**src/rtl/fetch_ctrl_pkg.sv**
```systemverilog
`default_nettype none
// ============================================================================
//  Module      : fetch_ctrl_pkg
//  Description : Shared types and constants for the instruction-fetch
//                controller: controller state encoding, instruction width,
//                PC increment, NOP word and the FIFO entry layout.
//  Revision    : 1.0 - initial release
// ============================================================================
package fetch_ctrl_pkg;

    // Controller state. ST_FAULT is only reachable when the alignment
    // check (FETCH_ALIGN_CHECK_EN) is compiled in.
    typedef enum logic [1:0] {
        ST_IDLE  = 2'd0,
        ST_FETCH = 2'd1,
        ST_DRAIN = 2'd2,
        ST_FAULT = 2'd3
    } fetch_state_e;

    localparam int          INST_W   = 32;
    localparam logic [31:0] PC_STEP  = 32'd4;
    localparam logic [31:0] NOP_INST = 32'h0;

    // FIFO entry is {pc, inst}
    localparam int          ENTRY_W  = 32 + INST_W;

    // Word-align a byte address by clearing bits [1:0].
    function automatic logic [31:0] align_pc(input logic [31:0] pc);
        return pc & ~32'd3;
    endfunction

endpackage : fetch_ctrl_pkg
`default_nettype wire

```
**src/rtl/fetch_ctrl_fifo.sv**
```systemverilog
`default_nettype none
// ============================================================================
//  Module      : fetch_fifo
//  Description : Small fetch buffer built as a shift register. New entries
//                enter at slot 0 and older ones move up, so the oldest entry
//                (the head) always sits at slot count-1 and is selected by a
//                mux on the occupancy count.
//  Ports       : clk_i, rst_n_i (async, active-low)
//                push_i / pop_i / flush_i  - flush wins over push and pop
//                wdata_i                    - entry to append
//                rdata_o                    - head entry, zero when empty
//                count_o                    - number of valid entries
//  Revision    : 1.0 - initial release
// ============================================================================
module fetch_fifo #(
    parameter int DEPTH = 2,
    parameter int WIDTH = 64,
    parameter int CNT_W = $clog2(DEPTH + 1)
) (
    input  logic             clk_i,
    input  logic             rst_n_i,
    input  logic             push_i,
    input  logic             pop_i,
    input  logic             flush_i,
    input  logic [WIDTH-1:0] wdata_i,
    output logic [WIDTH-1:0] rdata_o,
    output logic [CNT_W-1:0] count_o
);

    logic [WIDTH-1:0] r_mem [DEPTH];
    logic [CNT_W-1:0] r_count;

    always_ff @(posedge clk_i or negedge rst_n_i) begin
        if (!rst_n_i) begin
            r_count <= '0;
            for (int i = 0; i < DEPTH; i++) begin
                r_mem[i] <= '0;
            end
        end else if (flush_i) begin
            r_count <= '0;
        end else begin
            // Shifting on every push also handles push+pop when full: the
            // departing head falls off the top slot.
            if (push_i) begin
                r_mem[0] <= wdata_i;
                for (int i = 1; i < DEPTH; i++) begin
                    r_mem[i] <= r_mem[i-1];
                end
            end
            case ({push_i, pop_i})
                2'b10:   r_count <= r_count + 1'b1;
                2'b01:   r_count <= r_count - 1'b1;
                default: r_count <= r_count;
            endcase
        end
    end

    // Head select: slot count-1, or zero when empty.
    always_comb begin
        rdata_o = '0;
        for (int i = 0; i < DEPTH; i++) begin
            if (r_count == CNT_W'(i + 1)) begin
                rdata_o = r_mem[i];
            end
        end
    end

    assign count_o = r_count;

endmodule : fetch_fifo
`default_nettype wire

```
**src/rtl/fetch_ctrl.sv**
```systemverilog
`default_nettype none
// ============================================================================
//  Module      : fetch_ctrl
//  Description : Instruction-fetch controller for a 2**ADDR_W x 32
//                combinational instruction ROM. Owns the PC, drives the ROM
//                chip enable / word address, buffers {pc, inst} pairs in a
//                small FIFO and offers the head to decode via valid/ready.
//                A redirect flushes the buffer and reloads the PC.
//  Config      : `define FETCH_ALIGN_CHECK_EN adds fault_o and a sticky
//                FAULT state entered on a misaligned redirect target.
//                Without it, target bits [1:0] are silently cleared.
//  Ports       : clk_i, rst_n_i        clock, async active-low reset
//                en_i                  fetch enable
//                redirect_i/_pc_i      flush + PC reload pulse and target
//                rom_ce_o/rom_addr_o   ROM enable and word address
//                rom_inst_i            ROM data (combinational)
//                valid_o/ready_i       decode handshake
//                inst_o/pc_o           head entry, zero when not valid
//                busy_o                not idle or buffer non-empty
//                fault_o               (optional) misaligned redirect seen
//  Revision    : 1.0 - initial release
// ============================================================================
module fetch_ctrl #(
    parameter logic [31:0] RESET_PC   = 32'h0000_0000,
    parameter int          ADDR_W     = 6,
    parameter int          FIFO_DEPTH = 2
) (
    input  logic              clk_i,
    input  logic              rst_n_i,
    input  logic              en_i,
    input  logic              redirect_i,
    input  logic [31:0]       redirect_pc_i,
    output logic              rom_ce_o,
    output logic [ADDR_W-1:0] rom_addr_o,
    input  logic [31:0]       rom_inst_i,
    output logic              valid_o,
    input  logic              ready_i,
    output logic [31:0]       inst_o,
    output logic [31:0]       pc_o,
    output logic              busy_o
`ifdef FETCH_ALIGN_CHECK_EN
    ,
    output logic              fault_o
`endif
);

    import fetch_ctrl_pkg::*;

    localparam int CNT_W = $clog2(FIFO_DEPTH + 1);

    fetch_state_e       r_state;
    logic [31:0]        r_pc;
    logic [CNT_W-1:0]   w_count;
    logic [ENTRY_W-1:0] w_head;
    logic               w_pop;
    logic               w_fetch;
    logic               w_room;

`ifdef FETCH_ALIGN_CHECK_EN
    logic               r_fault;
    logic               w_misalign;

    assign w_misalign = redirect_i & (redirect_pc_i[1:0] != 2'b00);
    assign fault_o    = r_fault;
`endif

    assign valid_o = (w_count != '0);
    assign w_pop   = valid_o & ready_i;

    // A slot is available if the buffer is not full, or the head leaves
    // this same cycle.
    assign w_room  = (w_count < CNT_W'(FIFO_DEPTH)) | w_pop;
    assign w_fetch = (r_state == ST_FETCH) & ~redirect_i & w_room;

    assign rom_ce_o   = w_fetch;
    assign rom_addr_o = r_pc[ADDR_W+1:2];

    // The FIFO returns zero when empty, so head outputs are already zero
    // whenever valid_o is low.
    assign inst_o = valid_o ? w_head[INST_W-1:0]      : NOP_INST;
    assign pc_o   = valid_o ? w_head[ENTRY_W-1:INST_W] : 32'h0;
    assign busy_o = (r_state != ST_IDLE) | valid_o;

    fetch_fifo #(
        .DEPTH   (FIFO_DEPTH),
        .WIDTH   (ENTRY_W),
        .CNT_W   (CNT_W)
    ) u_fifo (
        .clk_i   (clk_i),
        .rst_n_i (rst_n_i),
        .push_i  (w_fetch),
        .pop_i   (w_pop),
        .flush_i (redirect_i),
        .wdata_i ({r_pc, rom_inst_i}),
        .rdata_o (w_head),
        .count_o (w_count)
    );

    // PC and controller state. A redirect reloads the PC but leaves the
    // state alone (except entering FAULT on a misaligned target).
    always_ff @(posedge clk_i or negedge rst_n_i) begin
        if (!rst_n_i) begin
            r_state <= ST_IDLE;
            r_pc    <= RESET_PC;
`ifdef FETCH_ALIGN_CHECK_EN
            r_fault <= 1'b0;
`endif
        end else if (redirect_i) begin
            r_pc <= align_pc(redirect_pc_i);
`ifdef FETCH_ALIGN_CHECK_EN
            if (w_misalign) begin
                r_fault <= 1'b1;
                r_state <= ST_FAULT;
            end
`endif
        end else begin
            if (w_fetch) begin
                r_pc <= r_pc + PC_STEP;
            end
            case (r_state)
                ST_IDLE: begin
                    if (en_i) begin
                        r_state <= ST_FETCH;
                    end
                end
                ST_FETCH: begin
                    if (!en_i) begin
                        r_state <= ST_DRAIN;
                    end
                end
                ST_DRAIN: begin
                    if (en_i) begin
                        r_state <= ST_FETCH;
                    end else if (w_count == '0) begin
                        r_state <= ST_IDLE;
                    end
                end
                ST_FAULT: begin
                    r_state <= ST_FAULT;
                end
                default: begin
                    r_state <= ST_IDLE;
                end
            endcase
        end
    end

endmodule : fetch_ctrl
`default_nettype wire

```
**config.mk**
```make
export PLATFORM = asap7
export DESIGN_NAME = fetch_ctrl
export DESIGN_NICKNAME = d
export VERILOG_FILES = /design/src/rtl/fetch_ctrl_pkg.sv /design/src/rtl/fetch_ctrl_fifo.sv /design/src/rtl/fetch_ctrl.sv
export SDC_FILE = /design/constraint.sdc
export NUM_CORES = 1
export LEC_CHECK = 0
export BUFFER_PORTS_ARGS = -buffer_cell BUFx3_ASAP7_75t_R
export CAP_MARGIN = 20
export CORE_AREA = 1 1 19.1 22.9
export CORNER = BC
export DETAILED_ROUTE_END_ITERATION = 8
export DIE_AREA = 0 0 20.1 23.9
export HOLD_SLACK_MARGIN = 8.0
export PLACE_DENSITY_LB_ADDON = 0.05
export SKIP_LAST_GASP = 1
export SYNTH_ARGS = -nofsm -noshare
export SYNTH_HDL_FRONTEND = slang
export SYNTH_SLANG_ARGS = --single-unit
export TNS_END_PERCENT = 20
```
**constraint.sdc**
```tcl
# times in ps, capacitances in fF
create_clock -name clk_i -period 630 [get_ports clk_i]
set_clock_uncertainty 5 [all_clocks]
set_input_delay 94.5 -clock clk_i [delete_from_list [all_inputs] [get_ports clk_i]]
set_output_delay 94.5 -clock clk_i [all_outputs]
set_load 3 [all_outputs]
```
**asap7_excerpts/config.mk**
```make
# Some lines of asap7/config.mk
# A value set with ?= is a default, which the design's own settings replace.
export DONT_USE_CELLS          = *x1p*_ASAP7* *xp*_ASAP7*
export DONT_USE_CELLS          += SDF* ICG*
export IO_PLACER_H             ?= M4
export IO_PLACER_V             ?= M5
export PLACE_DENSITY ?= 0.60
export MIN_ROUTING_LAYER       ?= M2
export MIN_CLK_ROUTING_LAYER   ?= M4
export MAX_ROUTING_LAYER       ?= M7
```
**asap7_excerpts/tech.lef**
```lef
# Some lines of asap7/lef/asap7_tech_1x_201209.lef
LAYER M1
  TYPE ROUTING ;
  DIRECTION VERTICAL ;
  PITCH 0.036 ;
  WIDTH 0.018 ;
END M1
LAYER M2
  TYPE ROUTING ;
  DIRECTION HORIZONTAL ;
  WIDTH 0.018 ;
  PITCH 0.045 0.036 ;
END M2
LAYER M3
  TYPE ROUTING ;
  DIRECTION VERTICAL ;
  PITCH 0.036 ;
  WIDTH 0.018 ;
END M3
LAYER M4
  TYPE ROUTING ;
  DIRECTION HORIZONTAL ;
  PITCH 0.048 ;
  WIDTH 0.024 ;
END M4
LAYER M5
  TYPE ROUTING ;
  DIRECTION VERTICAL ;
  PITCH 0.048 ;
  WIDTH 0.024 ;
END M5
LAYER M6
  TYPE ROUTING ;
  DIRECTION HORIZONTAL ;
  PITCH 0.064 ;
  WIDTH 0.032 ;
END M6
LAYER M7
  TYPE ROUTING ;
  DIRECTION VERTICAL ;
  PITCH 0.064 ;
  WIDTH 0.032 ;
  TYPE ROUTING ;
  DIRECTION VERTICAL ;
END M7
# Some lines of asap7/lef/asap7sc7p5t_28_R_1x_220121a.lef
SITE asap7sc7p5t
  CLASS CORE ;
  SIZE 0.054 BY 0.270 ;
END asap7sc7p5t
```
**asap7_excerpts/setRC.tcl**
```tcl
# Some lines of asap7/setRC.tcl
# kohm/um and fF/um, for estimates until the routed wires are extracted.
set_layer_rc -layer M2 -resistance 4.62311E-02 -capacitance 1.84542E-01
set_layer_rc -layer M3 -resistance 3.63251E-02 -capacitance 1.53955E-01
set_layer_rc -layer M4 -resistance 2.03083E-02 -capacitance 1.89434E-01
set_layer_rc -layer M5 -resistance 1.93005E-02 -capacitance 1.71593E-01
set_layer_rc -layer M6 -resistance 1.18619E-02 -capacitance 1.76146E-01
set_layer_rc -layer M7 -resistance 1.25311E-02 -capacitance 1.47030E-01
set_wire_rc -signal -resistance 3.23151E-02 -capacitance 1.73323E-01
set_wire_rc -clock -resistance 5.13971E-02 -capacitance 1.44549E-01
```
**asap7_excerpts/cells.lib**
```liberty
/* Excerpt of the cell library that the flow read, with its values unchanged. Cells: for some kinds
   of gate, the type with the most instances after synthesis of run 1. It also covers part of the
   worst setup path after synthesis of run 1. Some of that path's arcs have their delay table, in
   full. The other tables are samples, cut to their first index points. Units and nominal
   conditions, the same in each file, are given once. Other cells, attributes and tables are
   omitted. */
/* asap7/lib/NLDM/asap7sc7p5t_AO_RVT_FF_nldm_211120.lib.gz */
library (asap7sc7p5t_AO_RVT_FF_nldm_211120) {
  delay_model : table_lookup;
  capacitive_load_unit (1,ff);
  leakage_power_unit : "1pW";
  time_unit : "1ps";
  voltage_unit : "1V";
  input_threshold_pct_fall : 50;
  input_threshold_pct_rise : 50;
  nom_temperature : 0;
  nom_voltage : 0.77;
  output_threshold_pct_fall : 50;
  output_threshold_pct_rise : 50;
  slew_lower_threshold_pct_fall : 10;
  slew_lower_threshold_pct_rise : 10;
  slew_upper_threshold_pct_fall : 90;
  slew_upper_threshold_pct_rise : 90;
  operating_conditions (PVT_0P77V_0C) {
    process : 1;
    temperature : 0;
    voltage : 0.77;
  }
  cell (AOI21x1_ASAP7_75t_R) {
    area : 0.11664;
    leakage_power () {
      value : 80.7926;
    }
    pin (Y) {
      direction : output;
      function : "(!A1 * !B) + (!A2 * !B)";
      max_capacitance : 23.04;
    }
    pin (A1) {
      direction : input;
      capacitance : 1.23979;
      rise_capacitance : 1.22328;
      fall_capacitance : 1.23979;
    }
    pin (A2) {
      direction : input;
      capacitance : 1.08977;
      rise_capacitance : 1.08884;
      fall_capacitance : 1.08977;
    }
    pin (B) {
      direction : input;
      capacitance : 1.24162;
      rise_capacitance : 1.24162;
      fall_capacitance : 1.23913;
    }
  }
}
/* asap7/lib/NLDM/asap7sc7p5t_INVBUF_RVT_FF_nldm_220122.lib.gz */
library (asap7sc7p5t_INVBUF_RVT_FF_nldm_211120) {
  lu_table_template (delay_template_7x7_x1) {
    variable_1 : input_net_transition;
    variable_2 : total_output_net_capacitance;
  }
  cell (BUFx2_ASAP7_75t_R) {
    area : 0.0729;
    leakage_power () {
      value : 86.9786;
    }
    pin (Y) {
      direction : output;
      function : "A";
      max_capacitance : 92.16;
    }
    pin (A) {
      direction : input;
      capacitance : 0.577042;
      rise_capacitance : 0.577042;
      fall_capacitance : 0.576706;
    }
  }
  cell (BUFx3_ASAP7_75t_R) {
    area : 0.08748;
    pin (Y) {
      direction : output;
      function : "A";
      max_capacitance : 92.16;
      timing () {
        related_pin : "A";
        timing_sense : positive_unate;
        timing_type : combinational;
        cell_rise (delay_template_7x7_x1) {
          index_1 ("5, 10, 20, 40, 80, 160, 320");
          index_2 ("1.44, 2.88, 5.76, 11.52, 23.04, 46.08, 92.16");
          values ( \
            "11.5991, 13.2707, 16.1685, 21.4832, 31.7658, 52.1587, 92.8633", \
            "13.1278, 14.7776, 17.6644, 22.9715, 33.2555, 53.6453, 94.3518", \
            "15.8255, 17.495, 20.3944, 25.6585, 35.9459, 56.3511, 97.0527", \
            "19.397, 21.1285, 24.0605, 29.4169, 39.6587, 60.0748, 100.767", \
            "24.01, 25.8579, 28.8689, 34.2457, 44.549, 64.9698, 105.804", \
            "29.7434, 31.8028, 35.0564, 40.4207, 50.6544, 71.1613, 111.883", \
            "36.184, 38.5544, 42.1955, 48.0169, 58.3653, 78.6883, 119.356" \
          );
        }
      }
    }
    pin (A) {
      direction : input;
      capacitance : 0.693513;
      rise_capacitance : 0.693366;
      fall_capacitance : 0.693513;
    }
  }
  cell (INVx1_ASAP7_75t_R) {
    area : 0.04374;
    pin (Y) {
      direction : output;
      function : "!A";
      max_capacitance : 46.08;
      timing () {
        related_pin : "A";
        timing_sense : negative_unate;
        timing_type : combinational;
        cell_rise (delay_template_7x7_x1) {
          index_1 ("5, 10, 20, 40, 80, 160, 320");
          index_2 ("0.72, 1.44, 2.88, 5.76, 11.52, 23.04, 46.08");
          values ( \
            "5.14806, 7.10554, 10.9386, 18.4988, 33.611, 63.8098, 124.057", \
            "6.61307, 8.77241, 12.5882, 20.1878, 35.2695, 65.3812, 125.717", \
            "8.68634, 11.5546, 16.0743, 23.6779, 38.7117, 68.7532, 129.057", \
            "11.5826, 15.3862, 21.4407, 30.6086, 45.8807, 76.0423, 136.01", \
            "15.5679, 20.7902, 28.861, 41.2033, 59.6935, 89.9615, 149.886", \
            "21.3729, 28.3053, 39.0587, 55.8996, 80.5968, 117.616, 178.899", \
            "30.1036, 39.2435, 53.6985, 75.924, 109.691, 159.007, 233.942" \
          );
        }
      }
    }
    pin (A) {
      direction : input;
      capacitance : 0.683716;
      rise_capacitance : 0.683678;
      fall_capacitance : 0.683716;
    }
  }
}
/* asap7/lib/NLDM/asap7sc7p5t_OA_RVT_FF_nldm_211120.lib.gz */
library (asap7sc7p5t_OA_RVT_FF_nldm_211120) {
  cell (OAI22x1_ASAP7_75t_R) {
    area : 0.1458;
    leakage_power () {
      value : 120.078;
    }
    pin (Y) {
      direction : output;
      function : "(!A1 * !A2) + (!B1 * !B2)";
      max_capacitance : 46.08;
    }
    pin (A1) {
      direction : input;
      capacitance : 1.19764;
      rise_capacitance : 1.18129;
      fall_capacitance : 1.19764;
    }
    pin (A2) {
      direction : input;
      capacitance : 1.33519;
      rise_capacitance : 1.33519;
      fall_capacitance : 1.33423;
    }
    pin (B1) {
      direction : input;
      capacitance : 1.10439;
      rise_capacitance : 1.10301;
      fall_capacitance : 1.10439;
    }
    pin (B2) {
      direction : input;
      capacitance : 1.24926;
      rise_capacitance : 1.24926;
      fall_capacitance : 1.23281;
    }
  }
}
/* asap7/lib/NLDM/asap7sc7p5t_SIMPLE_RVT_FF_nldm_211120.lib.gz */
library (asap7sc7p5t_SIMPLE_RVT_FF_nldm_250407) {
  cell (AND2x2_ASAP7_75t_R) {
    area : 0.08748;
    cell_leakage_power : 91.3895;
    leakage_power () {
      value : 91.3895;
    }
    pin (Y) {
      direction : output;
      function : "(A * B)";
      max_capacitance : 92.16;
    }
    pin (A) {
      direction : input;
      capacitance : 0.565527;
      rise_capacitance : 0.565527;
      fall_capacitance : 0.554236;
    }
    pin (B) {
      direction : input;
      capacitance : 0.577011;
      rise_capacitance : 0.576139;
      fall_capacitance : 0.577011;
    }
  }
}
/* asap7/lib/NLDM/asap7sc7p5t_SEQ_RVT_FF_nldm_220123.lib */
library (asap7sc7p5t_SEQ_RVT_FF_nldm_220123) {
  power_lut_template (passive_power_template_7x1) {
    variable_1 : input_transition_time;
  }
  cell (DFFASRHQNx1_ASAP7_75t_R) {
    area : 0.37908;
    leakage_power () {
      value : 190.671;
    }
    pin (QN) {
      direction : output;
      function : "IQN";
      max_capacitance : 46.08;
    }
    pin (CLK) {
      direction : input;
      capacitance : 0.503152;
      rise_capacitance : 0.503152;
      fall_capacitance : 0.502958;
      internal_power () {
        when : "(!D * !RESETN * !SETN * !QN)";
        rise_power (passive_power_template_7x1) {
          index_1 ("5, 10, 20");
          values ( \
            "0.3345, 0.32966, 0.324972" \
          );
        }
      }
    }
    pin (D) {
      direction : input;
      capacitance : 0.623429;
      rise_capacitance : 0.623429;
      fall_capacitance : 0.620511;
    }
    pin (RESETN) {
      direction : input;
      capacitance : 0.802909;
      rise_capacitance : 0.802909;
      fall_capacitance : 0.800303;
    }
    pin (SETN) {
      direction : input;
      capacitance : 1.16446;
      rise_capacitance : 1.16211;
      fall_capacitance : 1.16446;
    }
    ff (IQN,IQNN) {
      clear : "!SETN";
      clocked_on : "CLK";
      next_state : "!D";
      preset : "!RESETN";
    }
  }
}
```
---- Word-level counts from Yosys, hierarchy flattened ----
Index checks and enable logic that the tools add are counted.
operators by class
  add/sub/neg operators ................... 3
  magnitude comparators ................... 1
  equality and inequality tests ........... 10
  multiplexer cells ....................... 13
  bitwise gates (word level) .............. 6
  reduce and logical (&&, ||, !) cells .... 8
operators with widths
  operator               count
  $mux 32                4
  $mux 64                2
  $add 32x3->32 const B  1
  $mux 2                 5
  $eq 2x2->1 const B     4
  $pmux 2 s4             1
  $eq 2x1->1 const B     3
  $reduce_bool 2->1      3
  $logic_not 2->1        2
  $ne 2x2->1 const B     2
  $pmux 2 s2             1
  $reduce_and 4->1       1
  $and 1x1->1            3
  $ne 3x3->1 const B     1
  $reduce_bool 3->1      1
  $add 2x1->2 const B    1
  $lt 2x2->1 const B     1
  $or 1x1->1             2
  $reduce_and 2->1       1
  $sub 2x1->2 const B    1
  $not 1->1              1
storage, ports and cells
  flip-flop bits (word level) ............. 164
  input bits .............................. 69
  word-level logic and storage cells ...... 46

---- Longest topological paths before layout ----
Gate-level depths: netlist of run 1.
  depth after elaboration ................. 7
  depth in mapped cells ................... 9
  depth with buffers taken out ............ 6

---- Hierarchy ----
A second synthesis of run 1 with hierarchy kept.
unflattened totals
  cell total of the unflattened synthesis .. 828
  area, all modules ....................... 129.295 µm²
modules (own cells, without submodules)
  module      instances  cells an instance  area an instance (µm²)
  fetch_fifo  1          517                91.154
  fetch_ctrl  1          311                38.141

---- Worst setup path before layout of run 1 ----
No wires, ideal clock.
  path kind ............................... input port to output port
  start point ............................. in redirect_i
  end point ............................... out rom_ce_o
  arrival time ............................ 223.9 ps
  data required time ...................... 530.5 ps
  setup slack ............................. 306.6 ps
  stages on the path ...................... 6
  path buffers ............................ 4
  path through ............................ BUFx2 > OR4x1 > INVx1 > BUFx2 > BUFx3 > BUFx2
on the way
  cells in the longest elaborated chain, start to end .. 3
RTL lines
  item                       RTL line          source
  start: declaration         fetch_ctrl.sv:31  input logic redirect_i,
  $not 1->1 (no line)        --
  $and 1x1->1 (2 in series)  fetch_ctrl.sv:73  assign w_fetch = (r_state == ST_FETCH) & ~redirect_i & w_room;
  end: declaration           fetch_ctrl.sv:33  output logic rom_ce_o,
Every way passes these cells.

---- Final worst setup path of run 1 ----
  start point ............................. reg u_fifo.r_count[0] (netlist: u_fifo.count_o[0])
  end point ............................... out pc_o[24]
on the way
  cells in the longest elaborated chain, start to end .. 4
  elaborated cells on any way between the ends .. 6
  those cells by class .................... eq/ne: 2; mux: 3; reduce/logical: 1
RTL lines
  item                      RTL line               source
  start: declaration        fetch_ctrl_fifo.sv:31  logic [CNT_W-1:0] r_count;
  start signal: assignment  fetch_ctrl_fifo.sv:51  2'b10: r_count <= r_count + 1'b1;
  start signal: assignment  fetch_ctrl_fifo.sv:52  2'b01: r_count <= r_count - 1'b1;
  start signal: assignment  fetch_ctrl_fifo.sv:53  default: r_count <= r_count;
  $eq 2x1->1                fetch_ctrl_fifo.sv:62  if (r_count == CNT_W'(i + 1)) begin
  $mux 64 (2 in series)     fetch_ctrl_fifo.sv:62
  $mux 32 *                 fetch_ctrl.sv:81       assign pc_o = valid_o ? w_head[ENTRY_W-1:INST_W] : 32'h0;
  end: declaration          fetch_ctrl.sv:39       output logic [31:0] pc_o,
Every way passes the cells marked *; elsewhere a longest branch is shown, timed or not.

---- The excerpt's cells in the synthesized netlist of run 1 ----
cells by type
  library cell      count  total area (µm²)
  DFFASRHQNx1       158    59.895
  AND2x2            80     6.998
  AOI21x1           78     9.098
  OAI22x1           64     9.331
  BUFx2             58     4.228
  INVx1             43     1.881
  BUFx3             2      0.175
  other types (29)  247    24.684
  total             730    116.290

---- Slew, load and delay along the worst setup path after synthesis of run 1 ----
No wires, ideal clock.
launch
  path kind ............................... input port to output port
  input arrival ........................... 94.5 ps
arc by arc
  library cell  pins    edges         input slew (ps)  fanout  load (fF)  cell delay (ps)  output arrival (ps)
  BUFx2         A -> Y  fall -> fall  0.0              7       4.22       15.7             110.2
  OR4x1         C -> Y  fall -> fall  13.6             4       2.49       32.8             143.1
  INVx1         A -> Y  fall -> rise  19.2             3       1.73       12.2             155.3
  BUFx2         A -> Y  rise -> rise  15.2             10      5.94       22.4             177.8
  BUFx3         A -> Y  rise -> rise  20.6             10      5.47       20.2             198.0
  BUFx2         A -> Y  rise -> rise  14.3             10      8.71       25.9             223.9
end of the path
  arrival time ............................ 223.9 ps
  data required time ...................... 530.5 ps
  setup slack ............................. 306.6 ps

==> results.py, run 1 <==
metrics = {
    "global_routing": {
        "grt.overflow.total": 0,
        "global_route.usage.m3": 0.130,
        "grt.total_usage": 0.0696,
        "first_pass_grt_wire_length_um": 4190,
        "grt_use_m4": 0.0227,
        "grt_most_used_layer": "M2",
        "grt_max_degree": 109,
        "global_route.usage.m2": 0.173,
        "grt_pass1_vias": 7170,
    },
    "clock_network": {
        "post_cts.repair.setup_buffers": 0,
        "ctsResizeCount": 0,
        "worstSkewPairLatency_ps": 61,
        "tritoncts_num_sinks": 158,
        "max-clock-path-buffers": 2,
        "htree_num_levels": 4,
        "hold_buffers": 0,
        "clkTransAtPathRegs_ps": 10,
        "cts_tree": "done",
        "cts_buffers": 17,
        "cts-root-buf": "BUFx8_ASAP7_75t_R",
    },
    "min_path": {
        "worst_hold_path_type": "primary input to asynchronous set/reset pin",
    },
    "logic_synthesis": {
        "synth_area_leader_cell": "DFFASRHQNx1_ASAP7_75t_R",
        "post-synth-top-area-fraction": 0.515,
        "post_synth_instance_area_um2": 116,
        "ys_types": 36,
        "yosysWarnings": 1,
        "largest_family_of_logic_cells_by_synthesized_area": "compound AO/OA/AOI/OAI gates",
        "yosys.area_share.adder": 0,
        "synth_compound_gate_area_share": 0.264,
        "synth_seq_area_share": 0.515,
        "synth-xor-area-share": 0.00414,
        "postSynthCellCount": 730,
        "synth.area.top_cells": "DFFASRHQNx1_ASAP7_75t_R, OAI22x1_ASAP7_75t_R, AOI21x1_ASAP7_75t_R",
        "synthesis.area_per_instance_um2": 0.159,
        "yosys_register_bits": 158,
        "synth-simple-area-share": 0.160,
    },
    "setup_path": {
        "cpMaxStageDelayCell": "NAND2x2_ASAP7_75t_R",
        "reg2regPathDepth": 6,
        "crit_chain": "INVx1 -> NAND2x2 -> BUFx6f -> OAI22x1 -> BUFx3",
        "critPathCaptureType": "primary output",
        "worstPathRequired_ps": 531,
        "worstReg2RegEnd": "u_fifo.r_mem[8]",
        "critical_path_cell_count": 5,
        "worst_r2r_setup_slack_ps": 300,
        "path_class": "flip-flop to primary output",
        "cp_num_buf_inv": 3,
        "critical_path.top_delay_family": "buffers and inverters",
        "worst_ep_arrival_time_ps": 322,
        "crit_fanout": 38,
        "worstSetupStartpointType": "flip-flop",
        "timing.rr.start": "u_fifo.count_o[1]",
        "slowest_delay_ps": 73,
    },
    "pwr": {
        "power.total_mw": 1.85,
        "power.ir.vdd_worst_mv": 3.27,
        "total_leakage_power_nw": 70.3,
        "p_per_area_nw_per_um2": 12800,
    },
    "timing": {
        "final_period_minus_worst_setup_slack_ps": 421,
        "fmax_mhz": 2370,
        "finalHoldViolations": 0,
        "max_slew.worst_pin.slew_ps": 211,
        "setup_tns_ps": 0,
        "grt_setup_unrepaired": "no",
        "maxSlewViolCount": 0,
        "setup_viol": 0,
        "period_share": 0.669,
        "slew_headroom": 0.340,
    },
    "routing": {
        "drt_drc_violations_left": 0,
        "detail_route.wirelength_um": 2720,
        "via_count": 7841,
        "avgRoutedWirePerCell_um": 2.34,
        "drt_first_pass_iters": 4,
        "via_per_inst": 6.75,
        "first_iter_violations": 262,
        "route.antenna.remaining_nets": 0,
    },
    "floorplanning": {
        "std_cell_rows": 80,
        "dieHeight_um": 23.9,
        "floorplan.core_area_um2": 390,
        "io_pins": 142,
        "die_width_um": 20.1,
        "fp.dieArea_um2": 480,
        "initial_utilization": 0.299,
    },
    "job": {
        "max_cap_viol_count": 0,
    },
    "layout": {
        "multi_input_comb_area_um2": 49.9,
        "final.fill_count": 1944,
        "antennaDiodeCount": 0,
        "sequential_cell_area_um2": 59.9,
        "layout-drive-gt1-share": 0.304,
        "finalNetCount": 1058,
        "final_core_util": 0.370,
        "syn2layout_area_growth_pct": 23.8,
    },
    "placed_design": {
        "post-dp-hpwl_um": 1800,
        "place_congestion": 0.515,
        "port-buffer-count": 137,
    },
    "status": {
        "status": "completed",
    },
}
[layout make-up]
type | instances | share of cell area
Timing Repair Buffer | 144 | 0.0911
Sequential cell | 158 | 0.416
Inverter | 43 | 0.0133
Multi-Input combinational cell | 465 | 0.346
Tap cell | 160 | 0.0324
Clock inverter | 6 | 0.00344
Tie cell | 160 | 0.0486
Clock buffer | 25 | 0.0490
[cell families after synthesis]
group	after synthesis
other	2
AO/OA/AOI/OAI	257
AND/OR/NAND/NOR	205
flip-flops	158
XOR/XNOR	3
buffers and inverters	105
[Yosys cell counts]
cell and number:
BUFx3_ASAP7_75t_R 2, OR4x2_ASAP7_75t_R 2, TIELOx1_ASAP7_75t_R 1, DFFASRHQNx1_ASAP7_75t_R 158
OR4x1_ASAP7_75t_R 19, INVx1_ASAP7_75t_R 43, OR2x4_ASAP7_75t_R 1, NOR3x1_ASAP7_75t_R 1
BUFx6f_ASAP7_75t_R 2, OR3x1_ASAP7_75t_R 16, TIEHIx1_ASAP7_75t_R 1, AOI22x1_ASAP7_75t_R 1
AOI21x1_ASAP7_75t_R 78, AND5x1_ASAP7_75t_R 1, OAI22x1_ASAP7_75t_R 64, AO221x2_ASAP7_75t_R 1
OR3x2_ASAP7_75t_R 1, NOR2x1_ASAP7_75t_R 43, XNOR2x2_ASAP7_75t_R 2, OR2x2_ASAP7_75t_R 10
AO222x2_ASAP7_75t_R 5, AO221x1_ASAP7_75t_R 7, NAND2x1_ASAP7_75t_R 19, AO21x1_ASAP7_75t_R 59
OAI21x1_ASAP7_75t_R 1, AOI211x1_ASAP7_75t_R 5, AO22x1_ASAP7_75t_R 1, OR5x1_ASAP7_75t_R 4
AND4x1_ASAP7_75t_R 2, AND2x2_ASAP7_75t_R 80, XOR2x2_ASAP7_75t_R 1, OA211x2_ASAP7_75t_R 1
BUFx2_ASAP7_75t_R 58, OA21x2_ASAP7_75t_R 21, AO32x1_ASAP7_75t_R 13, AND3x1_ASAP7_75t_R 6
[placed cells by master, fill, tap and decap left out, types with 2 or more instances in the layout]
master / n
AO222x2_ASAP7_75t_R: 5
OR3x1_ASAP7_75t_R: 16
BUFx16f_ASAP7_75t_R: 17
OR4x2_ASAP7_75t_R: 3
INVx4_ASAP7_75t_R: 2
OAI22x1_ASAP7_75t_R: 64
OA21x2_ASAP7_75t_R: 21
NAND2x1_ASAP7_75t_R: 17
BUFx12_ASAP7_75t_R: 6
BUFx3_ASAP7_75t_R: 138
AND4x1_ASAP7_75t_R: 2
DFFASRHQNx1_ASAP7_75t_R: 158
AND2x2_ASAP7_75t_R: 80
AND3x1_ASAP7_75t_R: 6
TIELOx1_ASAP7_75t_R: 2
OR2x2_ASAP7_75t_R: 10
BUFx6f_ASAP7_75t_R: 5
AO32x1_ASAP7_75t_R: 13
BUFx8_ASAP7_75t_R: 3
INVx3_ASAP7_75t_R: 4
AO21x1_ASAP7_75t_R: 59
OR4x1_ASAP7_75t_R: 18
NOR2x1_ASAP7_75t_R: 43
INVx1_ASAP7_75t_R: 42
AO221x1_ASAP7_75t_R: 7
OR5x1_ASAP7_75t_R: 4
XNOR2x2_ASAP7_75t_R: 2
NAND2x2_ASAP7_75t_R: 2
AOI21x1_ASAP7_75t_R: 78
AOI211x1_ASAP7_75t_R: 5
TIEHIx1_ASAP7_75t_R: 158
[metal layers]
layer	part of all wire	routed length, µm	vias to the layer above
M7	0.00037	1	-
M6	0.00074	2	2
M5	0.024	65	2
M4	0.064	173	68
M3	0.46	1240	317
M2	0.45	1230	4530
M1	-	-	2922
[state kept, by name, indices dropped and copies added (netlist names)]
register,count
u_fifo.r_mem,124
r_pc,30
r_state,2
u_fifo.count_o,2
[stage by stage]
step	cell area (µm²)	setup slack, ps	std cells	hold WS (ps)
floorplan	123	307	888	34.8
global placement	136	260	1129	35.9
detailed placement	136	263	1130	36.2
CTS	144	204	1161	36.2
global route	144	192	1161	33.9
finish	144	209	1161	34.3
[worst max path at each step]
stage / start / to / slack, ps
2_1_floorplan: redirect_i / rom_ce_o / 307
3_3_place_gp: redirect_i / u_fifo.r_mem[3] / 260
3_5_place_dp: redirect_i / u_fifo.r_mem[3] / 263
4_1_cts: u_fifo.count_o[0] / pc_o[24] / 204
5_1_grt: u_fifo.count_o[0] / pc_o[24] / 192
6_report: u_fifo.count_o[0] / pc_o[24] / 209
[power breakdown]
part           switching (mW)  leakage, nW  internal, mW
logic                   0.280         43.9         0.284
clock network           0.169         7.40         0.325
registers               0.178         19.0         0.609
No activity file was read; power rests on OpenSTA's default activity.
==> run 2: changes to the inputs <==
- clock period: 630 -> 440 ps (I/O delays scaled with it)
==> run 2 against run 1 <==
Against the previous run: sequential power grew 44%; non-clock buffer count is 8 higher; clock power increased by 42%; largest power group unchanged; largest cell class unchanged; clock-buffer cell count did not move; die area did not move.
==> results.py, run 2 (synthesized netlist as in run 1, its figures left out) <==
metrics = {
    "global_routing": {
        "grt_max_degree": 82,
        "first_pass_grt_wire_length_um": 4230,
        "grt.overflow.total": 0,
        "grt_pass1_vias": 7284,
        "grt.total_usage": 0.0709,
    },
    "routing": {
        "first_iter_violations": 163,
        "drt_first_pass_iters": 4,
        "avgRoutedWirePerCell_um": 2.34,
        "via_count": 7910,
        "drt_drc_violations_left": 0,
        "route.antenna.remaining_nets": 0,
        "detail_route.wirelength_um": 2740,
        "via_per_inst": 6.77,
    },
    "timing": {
        "maxSlewViolCount": 0,
        "finalHoldViolations": 0,
        "setup_viol": 0,
        "max_slew.worst_pin.slew_ps": 205,
        "grt_setup_unrepaired": "no",
        "slew_headroom": 0.361,
        "setup_tns_ps": 0,
        "period_share": 0.818,
        "final_period_minus_worst_setup_slack_ps": 360,
        "fmax_mhz": 2780,
    },
    "floorplanning": {
        "dieHeight_um": 23.9,
        "initial_utilization": 0.299,
        "io_pins": 142,
        "floorplan.core_area_um2": 390,
        "std_cell_rows": 80,
        "die_width_um": 20.1,
        "fp.dieArea_um2": 480,
    },
    "status": {
        "status": "completed",
    },
    "pwr": {
        "combinationalPowerShare": 0.304,
        "power_report.internal_total_mw": 1.73,
        "power.ir.vdd_worst_mv": 4.69,
        "power_share_of_the_sequential_group": 0.430,
        "power.switching_fraction": 0.343,
        "share_clk_of_total_power": 0.267,
        "p_sw_uw": 902,
        "p_per_area_nw_per_um2": 18200,
        "total_leakage_power_nw": 70.7,
    },
    "layout": {
        "largest_register_ffs": 124,
        "post-route-cell-area_um2": 144,
        "finalNetCount": 1066,
        "antennaDiodeCount": 0,
        "most-common-layout-cells": "DFFASRHQNx1_ASAP7_75t_R, TIEHIx1_ASAP7_75t_R, BUFx3_ASAP7_75t_R, AND2x2_ASAP7_75t_R, AOI21x1_ASAP7_75t_R",
        "final.fill_count": 1949,
        "layout-drive-gt1-share": 0.309,
        "syn2layout_area_growth_pct": 24.2,
        "layout_top_registers": "u_fifo.r_mem: 124 flops, r_pc: 30 flops",
        "largest-register": "u_fifo.r_mem",
    },
    "placed_design": {
        "place_congestion": 0.518,
        "placed_standard_cell_area_um2": 137,
        "post-dp-hpwl_um": 1850,
        "port-buffer-count": 137,
    },
    "setup_path": {
        "worst_ep_arrival_time_ps": 289,
        "slowest_delay_ps": 62,
        "worstSetupStartpointType": "flip-flop",
        "crit_chain": "INVx1 -> NAND2x2 -> BUFx3 -> OAI22x1 -> BUFx3",
        "critPathCaptureType": "primary output",
        "cpMaxStageDelayCell": "DFFASRHQNx1_ASAP7_75t_R",
        "path_class": "flip-flop to primary output",
        "worstPathRequired_ps": 369,
        "crit_fanout": 21,
        "critical-path-top-cell-by-count": "BUFx3_ASAP7_75t_R",
    },
    "clock_network": {
        "clkTransAtPathRegs_ps": 10,
        "post_cts.repair.setup_buffers": 0,
        "max-clock-path-buffers": 2,
        "htree_num_levels": 4,
        "cts-root-buf": "BUFx8_ASAP7_75t_R",
        "cts_buffers": 17,
        "cts_tree": "done",
        "worstSkewPairLatency_ps": 61,
        "tritoncts_num_sinks": 158,
    },
    "job": {
        "max_cap_viol_count": 0,
    },
    "min_path": {
        "worst_hold_path_type": "primary input to flip-flop",
    },
}
-- run 2: cell count changes in the layout (fill, tap and decap cells not counted) --
cell | previous run | this run
INVx3_ASAP7_75t_R | 4 | 3
BUFx3_ASAP7_75t_R | 138 | 144
INVx4_ASAP7_75t_R | 2 | 3
BUFx8_ASAP7_75t_R | 3 | 2
BUFx2_ASAP7_75t_R | 0 | 3
BUFx6f_ASAP7_75t_R | 5 | 6
BUFx16f_ASAP7_75t_R | 17 | 16
-- run 2: layout make-up --
class | instances | area (µm²) | share of cell area
flip-flops and latches | 158 | 59.9 | 0.415
multi-input cells | 465 | 49.9 | 0.345
repair buffers | 152 | 13.6 | 0.0943
tie cells | 160 | 7.00 | 0.0485
clock buffers | 25 | 6.95 | 0.0482
well taps | 160 | 4.67 | 0.0323
inverters | 43 | 1.91 | 0.0132
clock inverters | 6 | 0.510 | 0.00353
-- run 2: worst paths after layout --
check / slack, ps / to / depth (start not counted) / startpoint
max reg2reg: 146 / r_pc[24] / 6 / u_fifo.count_o[1]
max in group asynchronous: 297 / r_pc[21] / 3 / rst_n_i
max: 80 / inst_o[28] / 5 / u_fifo.count_o[1]
min: 12 / u_fifo.r_mem[68] / 2 / rom_inst_i[4]
min reg2reg: 36 / u_fifo.r_mem[16] / 1 / u_fifo.r_mem[16]
min in group asynchronous: 16 / u_fifo.r_mem[86] / 2 / rst_n_i
-- run 2: repair_timing --
action | in CTS | in global routing
endpoints found under the hold margin | 3 | 0
hold buffers | 2 | 0
gates resized for setup | 0 | 0
-- run 2: metrics by stage --
step	instances	setup WS, ps	hold slack, ps	util	power [mW]
floorplan	888	174	34.8	-	1.75
global placement	1136	138	35.9	0.351	1.95
detailed placement	1136	138	36.2	0.351	1.95
CTS	1169	77.6	8.02	0.371	2.66
global route	1169	65.1	8.71	0.371	2.73
finish	1169	80.0	12.3	0.371	2.63
-- run 2: worst max-delay path: cells and delay by family, from the launching register on --
family / cells / cell delay [ps]
flops: 1 / 62
compound gates: 1 / 19
buf+inv: 3 / 89
simple gates: 1 / 37
-- run 2: power groups by stage --
stage	Sequential, mW	Clock (mW)	Combinational, mW
2_1_floorplan	1.11	0	0.638
3_3_place_gp	1.14	0	0.803
3_5_place_dp	1.15	0	0.807
4_1_cts	1.13	0.716	0.810
5_1_grt	1.15	0.733	0.847
6_report	1.13	0.701	0.799
-- run 2: layer usage --
metal / global-route usage / routed length (µm)
M6: 0 / 0
M5: 0.0210 / 80
M4: 0.0229 / 201
M3: 0.128 / 1230
M2: 0.178 / 1230
M7: 0 / 0
==> run 3: changes to the inputs <==
- ABC_AREA: unset -> 1
- CORE_AREA: 1 1 19.1 22.9 -> 1 1 19.9 23.9
- DIE_AREA: 0 0 20.1 23.9 -> 0 0 20.9 24.9
- clock period: 440 -> 330 ps (I/O delays scaled with it)
==> run 3 against run 2 <==
Against the previous run: sequential share of layout area down 4.7 points; synthesized cell count up 17%; combinational power up 120%; flip-flop and latch count unchanged; hold slack worse by 0.78 ps; utilization up 0.99 points; critical path type unchanged.
==> results.py, run 3 <==
metrics = {
    "clock_network": {
        "worstSkewPairLatency_ps": 60,
        "max-clock-path-buffers": 2,
        "cts_buffers": 17,
        "cts_tree": "done",
        "cts-root-buf": "BUFx8_ASAP7_75t_R",
        "tritoncts_num_sinks": 158,
        "clkTransAtPathRegs_ps": 10,
        "htree_num_levels": 4,
    },
    "logic_synthesis": {
        "synth_area_leader_cell": "DFFASRHQNx1_ASAP7_75t_R",
        "postSynthCellCount": 852,
        "synth_seq_area_share": 0.471,
        "post-synth-top-area-fraction": 0.471,
        "yosys.cell_count.top_type": "DFFASRHQNx1_ASAP7_75t_R",
        "postSynth.asyncResetShare": 1.00,
        "ys_types": 26,
        "synth_common_cells": "DFFASRHQNx1_ASAP7_75t_R, AO21x1_ASAP7_75t_R, NOR2x1_ASAP7_75t_R, OAI21x1_ASAP7_75t_R, NAND2x1_ASAP7_75t_R",
        "yosysWarnings": 1,
        "yosys_register_bits": 158,
        "synth.area.top_cells": "DFFASRHQNx1_ASAP7_75t_R, AO21x1_ASAP7_75t_R, OAI21x1_ASAP7_75t_R",
        "dominantRegCellSynth": "DFFASRHQNx1_ASAP7_75t_R",
        "synthesis.area_per_instance_um2": 0.149,
        "post_synth_instance_area_um2": 127,
    },
    "timing": {
        "setup_viol": 0,
        "fmax_mhz": 3210,
        "maxSlewViolCount": 0,
        "finalHoldViolations": 0,
        "max_slew.worst_pin.slew_ps": 206,
        "grt_setup_unrepaired": "no",
        "slew_headroom": 0.357,
        "final_period_minus_worst_setup_slack_ps": 312,
        "period_share": 0.945,
        "setup_tns_ps": 0,
    },
    "pwr": {
        "p_sw_mw": 1.67,
        "combinationalPowerShare": 0.415,
        "power.ir.vdd_worst_mv": 6.69,
        "share_clk_of_total_power": 0.221,
        "power.total_mw": 4.15,
        "power_report.internal_total_mw": 2.48,
        "p_per_area_nw_per_um2": 25500,
        "power_share_of_the_sequential_group": 0.364,
        "total_leakage_power_nw": 74.7,
        "power.switching_fraction": 0.402,
    },
    "routing": {
        "first_iter_violations": 120,
        "route.antenna.remaining_nets": 0,
        "via_per_inst": 6.47,
        "detailroute.wirelength.m4_um": 186,
        "m3_wirelength_um": 1500,
        "wl_m2_um": 1380,
        "avgRoutedWirePerCell_um": 2.24,
        "drt_drc_violations_left": 0,
        "drt_first_pass_iters": 3,
        "detail_route.wirelength_um": 3140,
        "via_count": 9067,
    },
    "setup_path": {
        "worst_ep_arrival_time_ps": 257,
        "critical_path.endpoint": "inst_o[16]",
        "worst_r2r_setup_slack_ps": 64,
        "worstReg2RegEnd": "u_fifo.r_mem[74]",
        "worstSetupStartpointType": "flip-flop",
        "crit_fanout": 18,
        "critPathCaptureType": "primary output",
        "worstPathRequired_ps": 276,
        "reg2regPathDepth": 7,
        "path_class": "flip-flop to primary output",
        "critical_path.startpoint": "u_fifo.count_o[0]",
        "timing.rr.start": "r_state[1]",
    },
    "placed_design": {
        "placed_standard_cell_area_um2": 148,
        "place_inst": 1270,
        "port-buffer-count": 137,
        "post-dp-hpwl_um": 2130,
        "place_congestion": 0.533,
    },
    "global_routing": {
        "first_pass_grt_wire_length_um": 4860,
        "grt_max_degree": 72,
        "grt.overflow.total": 0,
        "grt_pass1_vias": 8797,
        "grt.total_usage": 0.0753,
    },
    "floorplanning": {
        "initial_utilization": 0.298,
        "floorplan.core_area_um2": 427,
        "dieHeight_um": 24.9,
        "std_cell_rows": 84,
        "fp.dieArea_um2": 520,
        "io_pins": 142,
        "die_width_um": 20.9,
    },
    "layout": {
        "multi_input_comb_area_um2": 59.7,
        "syn2layout_area_growth_pct": 27.9,
        "antennaDiodeCount": 0,
        "sequential_cell_area_um2": 59.9,
        "layout-drive-gt1-share": 0.271,
        "finalNetCount": 1290,
        "layout_top_registers": "u_fifo.r_mem: 124 flops, r_pc: 30 flops",
        "largest_register_ffs": 124,
        "layout.cells.non_filler": 1402,
        "final.fill_count": 2186,
        "final_core_util": 0.381,
        "most-common-layout-cells": "DFFASRHQNx1_ASAP7_75t_R, TIEHIx1_ASAP7_75t_R, BUFx3_ASAP7_75t_R, AO21x1_ASAP7_75t_R, NOR2x1_ASAP7_75t_R",
        "post-route-cell-area_um2": 163,
        "largest-register": "u_fifo.r_mem",
    },
    "status": {
        "status": "completed",
    },
    "min_path": {
        "worst_hold_path_type": "primary input to flip-flop",
        "worst_hold_path.num_cells": 4,
    },
    "job": {
        "max_cap_viol_count": 0,
    },
}
==> run 3: worst min path at each step <==
stage	endpoint	from	slack [ps]
finish	r_pc[16]	redirect_pc_i[16]	11
global route	r_pc[17]	redirect_pc_i[17]	9
CTS	r_pc[17]	redirect_pc_i[17]	8
detailed placement	u_fifo.r_mem[45]	u_fifo.r_mem[109]	38
global placement	u_fifo.r_mem[45]	u_fifo.r_mem[109]	37
floorplan	r_pc[10]	rst_n_i	28
==> run 3: area by class of cell <==
class / count / share of cell area
tie cells: 160 / 0.0430
flip-flops and latches: 158 / 0.368
repair buffers: 259 / 0.134
inverters: 46 / 0.0131
multi-input cells: 579 / 0.367
clock buffers: 25 / 0.0414
clock inverters: 7 / 0.00349
well taps: 168 / 0.0301
==> run 3: logic make-up (layout without fill, tap and decap cells) <==
logic type	count (synthesis)	in the layout	synth area share
buffers and inverters	113	337	0.0600
other	2	160	0.000688
and+or+nand+nor	244	244	0.175
xor gates and xnor gates	8	8	0.0101
AOI/OAI and AO/OA	327	327	0.284
DFF	158	158	0.471
==> run 3: per-layer routing <==
metal  GRT usage  up-vias  part of all wire
M7             0        -                 0
M6             0        0                 0
M5        0.0214        0             0.025
M4        0.0185       74             0.059
M3         0.147      302              0.48
M2         0.182     5255              0.44
M1             -     3436                 -
==> run 3: what timing repair did <==
action / in CTS / in global routing
hold buffers: 100 / 0
hold endpoints to repair: 76 / 0
resized for setup: 0 / 0
setup buffers: 0 / 0
==> run 3: critical path, cell delays in order (launching register included) <==
cell and delay [ps]:
DFFASRHQNx1_ASAP7_75t_R 56, INVx1_ASAP7_75t_R 24, NAND2x2_ASAP7_75t_R 34, BUFx6f_ASAP7_75t_R 34, OAI22x1_ASAP7_75t_R 16, BUFx3_ASAP7_75t_R 18
==> run 3: stage by stage <==
step	hold slack, ps	worst slack [ps]
after global placement	37.1	76.9
after floorplan	27.6	123
after global routing	8.53	4.07
after CTS	8.26	10.9
after detailed placement	37.9	77.5
final	11.5	18.1
==> run 3: power by group through the flow <==
stage	Clock [mW]	Combinational, mW	Sequential (mW)
2_1_floorplan	0	1.38	1.47
3_3_place_gp	0	1.71	1.53
3_5_place_dp	0	1.72	1.53
4_1_cts	0.936	1.75	1.51
5_1_grt	0.958	1.82	1.54
6_report	0.917	1.72	1.51
